**src/rtl/digit_mux.sv**
```systemverilog
// digit_mux: time-multiplexed 4-digit hex scanner with dead-time gaps, frame-aligned display updates and leading-zero blanking
// Ports: clk rising-edge clock; reset async active-low;
//        load_valid/load_data/load_ready accept a 16-bit value into a one-deep pending buffer;
//        blank_lz enables leading-zero blanking; nib is the current digit's nibble;
//        an is the active-low anode vector; frame_tick pulses on the first cycle of digit 0.
module digit_mux #(
  parameter int DIV   = 12000,
  parameter int BLANK = 64
) (
  input  logic        clk,
  input  logic        reset,
  input  logic        load_valid,
  input  logic [15:0] load_data,
  output logic        load_ready,
  input  logic        blank_lz,
  output logic [3:0]  nib,
  output logic [3:0]  an,
  output logic        frame_tick
);
  localparam int CW = $clog2(DIV > BLANK ? DIV : BLANK);
  typedef enum logic {SHOW, GAP} state_t;
  state_t state, state_nx;
  logic [CW-1:0] cnt, cnt_nx;
  logic [1:0] idx, idx_nx;
  logic [15:0] disp, pend;
  logic pend_v, slot_end, boundary, accept;
  logic [3:0] zero_hi;
  // zero_hi[k] is set when nibbles k..3 are all zero; digit 0 is never blanked
  assign zero_hi = {disp[15:12] == 4'h0, disp[15:8] == 8'h0, disp[15:4] == 12'h0, 1'b0};
  assign nib = disp[{idx, 2'b00} +: 4];
  assign an = (state == SHOW && !(blank_lz && zero_hi[idx])) ? ~(4'b0001 << idx) : 4'hF;
  always_comb begin
    slot_end = cnt == (state == SHOW ? CW'(DIV - 1) : CW'(BLANK - 1));
    state_nx = slot_end ? (state == SHOW ? GAP : SHOW) : state;
    cnt_nx = slot_end ? '0 : cnt + 1'b1;
    idx_nx = (slot_end && state == GAP) ? idx + 2'd1 : idx;
    // the GAP->SHOW edge wrapping idx 3->0 starts a new frame
    boundary = slot_end && state == GAP && idx == 2'd3;
    load_ready = !pend_v || boundary;
    accept = load_valid && load_ready;
  end
  always_ff @(posedge clk or negedge reset) begin
    if (!reset) begin
      state <= GAP;
      cnt <= '0;
      idx <= 2'd3;
      disp <= 16'h0000;
      pend <= 16'h0000;
      pend_v <= 1'b0;
      frame_tick <= 1'b0;
    end else begin
      state <= state_nx;
      cnt <= cnt_nx;
      idx <= idx_nx;
      frame_tick <= boundary;
      if (boundary && pend_v) disp <= pend;
      if (accept) pend <= load_data;
      // a same-edge accept refills the buffer the boundary just drained
      pend_v <= accept || (pend_v && !boundary);
    end
  end
endmodule

```
**config.mk**
```make
export PLATFORM = ihp-sg13g2
export DESIGN_NAME = digit_mux
export DESIGN_NICKNAME = d
export VERILOG_FILES = /design/src/rtl/digit_mux.sv
export SDC_FILE = /design/constraint.sdc
export NUM_CORES = 1
export LEC_CHECK = 0
export BUFFER_PORTS_ARGS = -buffer_cell sg13g2_buf_2
export CAP_MARGIN = 15
export CELL_PAD_IN_SITES_DETAIL_PLACEMENT = 0
export CELL_PAD_IN_SITES_GLOBAL_PLACEMENT = 1
export CORE_UTILIZATION = 48
export DETAILED_ROUTE_END_ITERATION = 8
export PLACE_DENSITY_LB_ADDON = 0.1
export SETUP_SLACK_MARGIN = 0.3
export SKIP_CTS_REPAIR_TIMING = 1
export SLEW_MARGIN = 20
export SYNTH_ARGS = -nofsm -noshare
export SYNTH_HDL_FRONTEND = slang
export SYNTH_SLANG_ARGS = --single-unit
```
**constraint.sdc**
```tcl
create_clock -name clk -period 1.6 [get_ports clk]
set_clock_uncertainty 0.05 [all_clocks]
set_input_delay 0.16 -clock clk [delete_from_list [all_inputs] [get_ports clk]]
set_output_delay 0.16 -clock clk [all_outputs]
set_load 0.005 [all_outputs]
```
==> results of run 1 <==
final cells by class:
cell class / count / area (um2) / share of cell area
timing repair buffer: 64 / 590 / 0.124
clock buffer: 9 / 131 / 0.0274
inverter: 6 / 32.7 / 0.00684
sequential: 51 / 2510 / 0.526
multi-input combinational: 105 / 1480 / 0.311
clock inverter: 5 / 27.2 / 0.00570
stage by stage:
stage                     cell area [um2]  utilization  total power, mW  setup WS [ps]  hold WS, ps
after floorplan                      4100            -             1.79            359          207
after global placement               4420        0.529             1.83            190          220
after detailed placement             4420        0.529             1.84            138          225
after CTS                            4580        0.548             2.32           18.5         39.6
after global routing                 4770        0.571             2.37           86.7         30.3
final                                4770        0.571             2.30            198         49.9
cell usage in the layout (no fill, tap or decap):
cell type	synthesis	routed
nor2b_1	1	1
o21ai_1	1	1
a22oi_1	1	1
mux2_1	32	32
a21o_1	1	1
xnor2_1	7	7
buf_4	2	11
xor2_1	8	8
nor4_1	4	3
a21oi_1	2	2
nand2b_1	1	1
dfrbpq_2	0	7
buf_1	4	25
and2_1	2	2
mux4_1	4	4
nand4_1	5	5
nand3_1	10	10
and3_2	0	1
buf_8	2	3
inv_1	6	11
nor2_1	11	11
nand3b_1	1	1
nor4_2	1	2
dfrbpq_1	51	44
buf_2	0	34
and3_1	2	1
and4_2	0	2
nand2_1	8	8
a21oi_2	1	1
power groups by stage:
| stage | Combinational (mW) | Sequential [mW] | Clock, mW |
|---|---|---|---|
| after floorplan | 0.0175 | 1.78 | 0 |
| after global placement | 0.0538 | 1.78 | 0 |
| after detailed placement | 0.0570 | 1.78 | 0 |
| after CTS | 0.0569 | 1.76 | 0.507 |
| after global routing | 0.0623 | 1.76 | 0.545 |
| final | 0.0562 | 1.76 | 0.489 |
state kept, by name, indices dropped and copies added (netlist names):
| signal | cells |
|---|---|
| pend | 16 |
| disp | 16 |
| idx | 2 |
| pend_v | 1 |
| state | 1 |
| frame_tick | 1 |
| cnt | 14 |
routing by layer:
layer,vias up,part of all wire,global-route usage
Metal5,-,0,0
Metal4,0,0.0087,0
Metal3,12,0.45,0.0901
Metal2,635,0.54,0.136
Metal1,781,-,-
worst register-to-register path: stages (launching register included):
cell and delay [ps]:
dfrbpq_2 210, and4_2 200, nand3_1 120, buf_1 100, nor4_1 140, a22oi_1 170
buf_2 150, mux2_1 150
path summary, 6_finish.rpt:
check | from | endpoint | depth (start not counted) | slack [ps]
setup / recovery | cnt[1] | pend[3] | 7 | 200
hold / removal | load_valid | pend_v | 2 | 50
setup reg to reg | cnt[1] | pend[3] | 7 | 200
hold reg to reg | cnt[0] | cnt[0] | 1 | 220
max in group asynchronous | reset | cnt[6] | 3 | 860
min in group asynchronous | reset | pend[15] | 1 | 90
kinds of logic (layout without fill, tap and decap cells):
logic type / after synthesis / after routing
flip-flops: 51 / 51
AND/OR/NAND/NOR: 48 / 48
multiplexers: 36 / 36
XOR/XNOR: 15 / 15
buffers and inverters: 14 / 84
AO/OA/AOI/OAI: 6 / 6
==> flow_summary.ini, run 1 <==
[clock_tree]
clockRootBuffer = buf_4
clock_path_buffers = 2
cts_buffers = 9
cts_max_level = 3
cts_tree = done
cts_num_sinks = 51
clock_latency_ps = 230
path_clk_slew_ps = 50

[floorplan]
num_rows = 24
fp.dieArea_um2 = 16200
pin_count = 30
die_w_um = 127
die_h_um = 127
initial_core_util = 0.491
core_area_um2 = 8360
n_tap_cell = 0

[synth]
synth_comb_area_leader = multiplexers
yosysTopAreaCell = dfrbpq_1
synth_top_area_frac = 0.609
synth.ff_latch_count = 51
avgSynthCellArea_um2 = 24.1
yosysMostFrequentCell = dfrbpq_1
synth_cell_types = 26
synth_cells = 170
syn_nets = 190
synth-seq-area-share = 0.609
synthMuxAreaShare = 0.179
synth.top_cells.by_count = 51 x dfrbpq_1, 32 x mux2_1, 11 x nor2_1
ys_top_cells_by_area = dfrbpq_1 61%, mux2_1 14%, mux4_1 3.7%
synthXorXnorAreaFrac = 0.0531
syn_area_um2 = 4100
yosys.area_share.simple = 0.110
yosys_warnings = 1
ys.flop_type = dfrbpq_1
synth_compound_area_frac = 0.0159

[sta]
finalCritPeriodShare = 0.876
rsz0062_at_grt = yes
slew_headroom = 0.902
setup-violations-final = 0
max_freq_mhz = 713
drv_fanout = 0
tns_ps = 0
hold_violations = 0
fin_crit_ps = 1400
slew_viol_final = 0
worstMarginPinSlew_ps = 246

[setup_path]
worst-path-buf-inv = 2
critPathKind = reg -> reg
cp_slowest_cell = dfrbpq_2
worstPathArrival_ps = 1470
endpoint_kind = flop
crit_family = simple AND/OR/NAND/NOR gates
worstPathRequired_ps = 1670
cp-start-kind = flop
crit_fanout = 4
cp_cell_sequence = and4_2 -> nand3_1 -> buf_1 -> nor4_1 -> a22oi_1 -> buf_2 -> mux2_1
slowest_delay_ps = 210

[placed_design]
place.gp.congestion = 0.501
dp_cells = 213
place_hpwl_mm = 4.71
port_buffers = 29

[detailed_routing]
drt-metal2-wl_mm = 3.32
drt-pass1-iter-count = 4
via_per_inst = 5.95
vias = 1428
ant_nets = 0
drt_iter0_markers = 64
wl_metal3_mm = 2.81
wl_metal4_um = 54
drc = 0
routed_wl_mm = 6.19
wire_per_inst_um = 25.8

[finish]
drive_gt1_frac = 0.254
area_growth_pct = 16.3
nNetsFinal = 257
final_cells = 240
diodes = 0
fill_cells = 451

[power_and_ir_drop]
clockPowerShare = 0.212
p_per_area_nw_per_um2 = 483
switching_share = 0.134
p_int_mw = 1.99
p_sw_mw = 0.309
seqPwrFrac = 0.763
power_frac_comb = 0.024
peakVddDrop_mv = 5.32
leakage_nw = 249

[global_route]
grt_max_degree = 9
grt_usage = 0.0553
grt_pass1_vias = 1524
grt_overflow = 0
grt_pass1_wl_mm = 9.67
antenna_found_initial = 0

[job]
max_cap_violations = 0

[min_path]
hold_class = in -> reg

[outcome]
status = complete, no violations
No activity file was read; power rests on OpenSTA's default activity.
==> run 2: changes to the inputs <==
--- a/config.mk
+++ b/config.mk
@@ -5,11 +5,12 @@
 export SDC_FILE = /design/constraint.sdc
 export NUM_CORES = 1
 export LEC_CHECK = 0
+export ABC_AREA = 1
 export BUFFER_PORTS_ARGS = -buffer_cell sg13g2_buf_2
 export CAP_MARGIN = 15
 export CELL_PAD_IN_SITES_DETAIL_PLACEMENT = 0
 export CELL_PAD_IN_SITES_GLOBAL_PLACEMENT = 1
-export CORE_UTILIZATION = 48
+export CORE_UTILIZATION = 45
 export DETAILED_ROUTE_END_ITERATION = 8
 export PLACE_DENSITY_LB_ADDON = 0.1
 export SETUP_SLACK_MARGIN = 0.3
==> run 2 against run 1 <==
- via count rose by 31%
- global-route usage grew 0.14 points
- cell area is 9.2% higher
- clock power rose by 0.8%
- first-iteration DRC count up 6.3%
- wire length grew 17%
- maximum frequency decreased by 3.0%
- combinational power decreased by 26%
- highest routed layer unchanged
==> flow_summary.ini, run 2 <==
[placed_design]
port_buffers = 29
dpl_worst_slack_ps = 137
dp_cells = 312
place.gp.congestion = 0.470
placed_area_um2 = 4620
place_hpwl_mm = 5.29

[synth]
yosys.area_share.simple = 0.257
synthXorXnorAreaFrac = 0.0240
synth_compound_area_frac = 0.0643
synth_top_area_frac = 0.590
synth_comb_area_leader = simple AND/OR/NAND/NOR gates
avgSynthCellArea_um2 = 16.0
yosys_warnings = 1
synth_cells = 265
yosysTopAreaCell = dfrbpq_1
yosysMostFrequentCell = nand2_1
ys.flop_type = dfrbpq_1
ys_top_cells_by_area = dfrbpq_1 59%, nand2_1 13%, inv_1 4.9%
synth-seq-area-share = 0.590
syn_area_um2 = 4230
synthMuxAreaShare = 0
synth.top_cells.by_count = 74 x nand2_1, 51 x dfrbpq_1, 38 x inv_1
synth.ff_latch_count = 51
syn_nets = 285
synth_cell_types = 22

[power_and_ir_drop]
leakage_nw = 270
clockPowerShare = 0.220
peakVddDrop_mv = 15.2
p_per_area_nw_per_um2 = 429
total_power_mw = 2.24
p_sw_mw = 0.300
seqPwrFrac = 0.761
p_int_mw = 1.94
switching_share = 0.134
power_frac_comb = 0.019

[detailed_routing]
wl_metal4_um = 33
routed_wl_mm = 7.24
drt_iter0_markers = 68
wl_metal3_mm = 3.33
drt-pass1-iter-count = 4
wire_per_inst_um = 20.6
drc = 0
vias = 1865
ant_nets = 0
via_per_inst = 5.31
drt-metal2-wl_mm = 3.87

[clock_tree]
cts_tree = done
clock_path_buffers = 2
cts_max_level = 3
cts_buffers = 9
path_clk_slew_ps = 50
cts_num_sinks = 51
clockRootBuffer = buf_4
clock_latency_ps = 230

[finish]
layout.cell_area.non_filler_um2 = 5210
nNetsFinal = 368
layout_commonest_cell = nand2_1
top_regs = disp x16, pend x16, cnt x14
final_cell_mix = 58 x nand2_1, 46 x dfrbpq_1, 42 x inv_1, 35 x buf_2, 32 x buf_1
final_cells = 351
drive_gt1_frac = 0.248
diodes = 0
area_growth_pct = 23.1

[sta]
tns_ps = 0
hold_violations = 0
max_freq_mhz = 692
slew_viol_final = 0
slew_headroom = 0.907
fin_crit_ps = 1450
drv_fanout = 0
worstMarginPinSlew_ps = 234
setup-violations-final = 0
finalCritPeriodShare = 0.904
rsz0062_at_grt = yes
finalWorstSetupSlack_ps = 154

[floorplan]
die_w_um = 132
num_rows = 25
fp.dieArea_um2 = 17400
n_tap_cell = 0
die_h_um = 132
initial_core_util = 0.464
core_area_um2 = 9120
pin_count = 30

[global_route]
antenna_found_initial = 0
grt_max_degree = 9
grt_pass1_vias = 1935
grt_overflow = 0
grt_usage = 0.0567
grt_pass1_wl_mm = 11.1

[setup_path]
cp-start-kind = flop
crit_fanout = 3
worstPathArrival_ps = 1240
rr_worst_depth = 13
critPathKind = reg -> out
worstPathRequired_ps = 1390
endpoint_kind = output port

[min_path]
whs_path_depth = 3
hold_class = in -> reg

[job]
max_cap_violations = 0

[outcome]
status = complete, no violations
-- run 2: cell count changes after synthesis, moves of 4 or more --
cell     change
inv_1       +32
nor4_1       -4
nand2_1     +66
nand3_1     +10
nor3_1      +14
mux2_1      -32
mux4_1       -4
a22oi_1      +4
o21ai_1     +19
xor2_1       -6
nand2_2      +5
buf_2        +4
-- run 2: cell families after synthesis --
kind of cell | Yosys count
buffers and inverters | 45
AOI/OAI and AO/OA | 29
and+or+nand+nor | 133
DFF | 51
xor gates and xnor gates | 7
-- run 2: area by class of cell --
type | count | area [um2]
timing repair buffer | 79 | 815
clock inverter | 5 | 27.2
clock buffer | 9 | 131
sequential | 51 | 2510
inverter | 38 | 209
fill | 511 | 3900
multi-input combinational | 169 | 1520
-- run 2: worst paths after layout --
kind,startpoint,slack (ps),end
worst max-delay path,cnt[9],150,load_ready
worst min-delay path,load_data[15],40,pend[15]
worst max register to register,cnt[9],170,pend[10]
worst min register to register,cnt[0],220,cnt[0]
max in group asynchronous,reset,960,cnt[7]
min in group asynchronous,reset,80,pend[5]
-- run 2: stage by stage --
stage | hold slack [ps] | util
6_report | 41.7 | 0.572
2_1_floorplan | 207 | -
5_1_grt | 26.3 | 0.572
4_1_cts | 35.1 | 0.524
3_3_place_gp | 219 | 0.507
3_5_place_dp | 221 | 0.507
-- run 2: worst max-delay path, stage by stage (launching register included) --
cell      delay (ps)
dfrbpq_1         210
nand2_1           90
nor3_1           120
nand2_1           80
nand2_1           60
nand4_1          100
buf_2            110
nand2_2           70
buf_8             90
buf_8             60
-- run 2: metal layers --
metal	track usage	part of all wire
Metal2	0.132	0.53
Metal3	0.0986	0.46
Metal4	0	0.0046
Metal5	0	0
-- run 2: power by group through the flow --
stage          Combinational [mW]  Sequential, mW  Clock (mW)
2_1_floorplan             0.00458            1.73           0
3_3_place_gp               0.0420            1.73           0
3_5_place_dp               0.0423            1.73           0
4_1_cts                    0.0426            1.70       0.506
5_1_grt                    0.0472            1.70       0.555
6_report                   0.0416            1.70       0.493
==> run 3: changes to the inputs <==
==> constraint.sdc (replaced) <==
create_clock -name clk -period 1.47 [get_ports clk]
set_clock_uncertainty 0.05 [all_clocks]
set_input_delay 0.147 -clock clk [delete_from_list [all_inputs] [get_ports clk]]
set_output_delay 0.147 -clock clk [all_outputs]
set_load 0.005 [all_outputs]
==> run 3 against run 2 <==
- utilization grew 0.42 points
- setup slack lost 96 ps
- sequential share of layout area shrank 0.25 points
- hold slack lost 6.5 ps
- critical path type unchanged
- critical endpoint unchanged
- largest power group unchanged
==> flow_summary.ini, run 3 (synthesis gave the netlist of run 2 again) <==
[sta]
worstMarginPinSlew_ps = 225
whs_ps = 35.3
slew_viol_final = 0
drv_fanout = 0
setup-violations-final = 0
max_freq_mhz = 708
slew_headroom = 0.910
finalCritPeriodShare = 0.960
hold_violations = 0
finalWorstSetupSlack_ps = 58.5
fin_crit_ps = 1410
rsz0062_at_grt = yes

[finish]
diodes = 0
layout_commonest_cell = nand2_1
final_cell_mix = 71 x nand2_1, 43 x dfrbpq_1, 38 x inv_1, 33 x buf_2, 32 x buf_1
fill_cells = 523
top_regs = disp x16, pend x16, cnt x14
area_growth_pct = 24.0
multi_input_area_um2 = 1550
regArea_um2 = 2510
fin_util = 0.576
drive_gt1_frac = 0.266
nNetsFinal = 365

[global_route]
grt_max_degree = 9
grt_usage = 0.0584
antenna_found_initial = 0
grt_pass1_wl_mm = 11.4
grt_pass1_vias = 1956
grt_overflow = 0

[floorplan]
initial_core_util = 0.464
core_area_um2 = 9120
die_h_um = 132
num_rows = 25
die_w_um = 132
n_tap_cell = 0
pin_count = 30
fp.dieArea_um2 = 17400

[clock_tree]
cts_max_level = 3
clockRootBuffer = buf_4
clock_latency_ps = 230
clock_path_buffers = 2
cts_buffers = 9
cts_num_sinks = 51
cts_tree = done
path_clk_slew_ps = 50

[placed_design]
place_hpwl_mm = 5.42
place.gp.congestion = 0.479
dpl_worst_slack_ps = 57.4
port_buffers = 29

[detailed_routing]
drt-pass1-iter-count = 4
vias = 1885
drt_iter0_markers = 87
via_per_inst = 5.39
wire_per_inst_um = 21.4
routed_wl_mm = 7.49
drc = 0
ant_nets = 0

[min_path]
whs_path_depth = 3
hold_path_end = pend[5]
hold_class = in -> reg
min_from = load_data[5]

[setup_path]
critPathKind = reg -> out
cp-start-kind = flop
r2r_start = cnt[1]
crit_fanout = 3
endpoint_kind = output port
worstPathArrival_ps = 1210
rrSetupSlack_ps = 70
reg2reg_to = disp[8]
rr_worst_depth = 10
worstPathRequired_ps = 1270

[power_and_ir_drop]
p_per_area_nw_per_um2 = 469
leakage_nw = 266
peakVddDrop_mv = 5.96

[job]
max_cap_violations = 0

[outcome]
status = complete, no violations
## run 3: worst max-delay path by stage
stage,from,endpoint,slack (ps),cells past startpoint
finish,cnt[1],load_ready,60,9
CTS,cnt[11],load_ready,-180,9
global route,cnt[9],load_ready,-40,10
detailed placement,cnt[11],pend[2],60,10
floorplan,cnt[0],pend[10],220,10
global placement,cnt[5],pend[2],90,9
## run 3: stage by stage
step / cell area [um2] / total power, mW / std cells / TNS, ps
CTS: 4800 / 2.48 / 328 / -183
detailed placement: 4630 / 1.93 / 312 / 0
finish: 5250 / 2.46 / 350 / 0
floorplan: 4260 / 1.89 / 265 / 0
global route: 5250 / 2.53 / 350 / -138
global placement: 4630 / 1.93 / 312 / 0
## run 3: final cells by class
class,count,area share
clock buffer,11,0.0276
clock inverter,5,0.00518
inverter,38,0.0411
multi-input combinational,169,0.296
sequential,51,0.479
timing repair buffer,76,0.152
## run 3: critical path, cell delays in order (launching register included)
cell and delay (ps):
dfrbpq_2 200, nand2_2 80, nor3_2 120, nand2_2 80, nor2b_2 70, nand4_1 120, buf_4 110, nand2_2 60
buf_8 80, buf_8 60
## run 3: routing by layer
layer	vias up	global-route usage	wire length, um
Metal4	0	0	128
Metal5	-	0	0
Metal3	17	0.0993	3480
Metal1	1047	-	-
Metal2	821	0.139	3890
## run 3: where the power goes
group | switching [mW] | total [mW] | internal [mW]
logic | 0.0277 | 0.0459 | 0.0182
clock network | 0.311 | 0.563 | 0.251
registers | 0 | 1.85 | 1.85
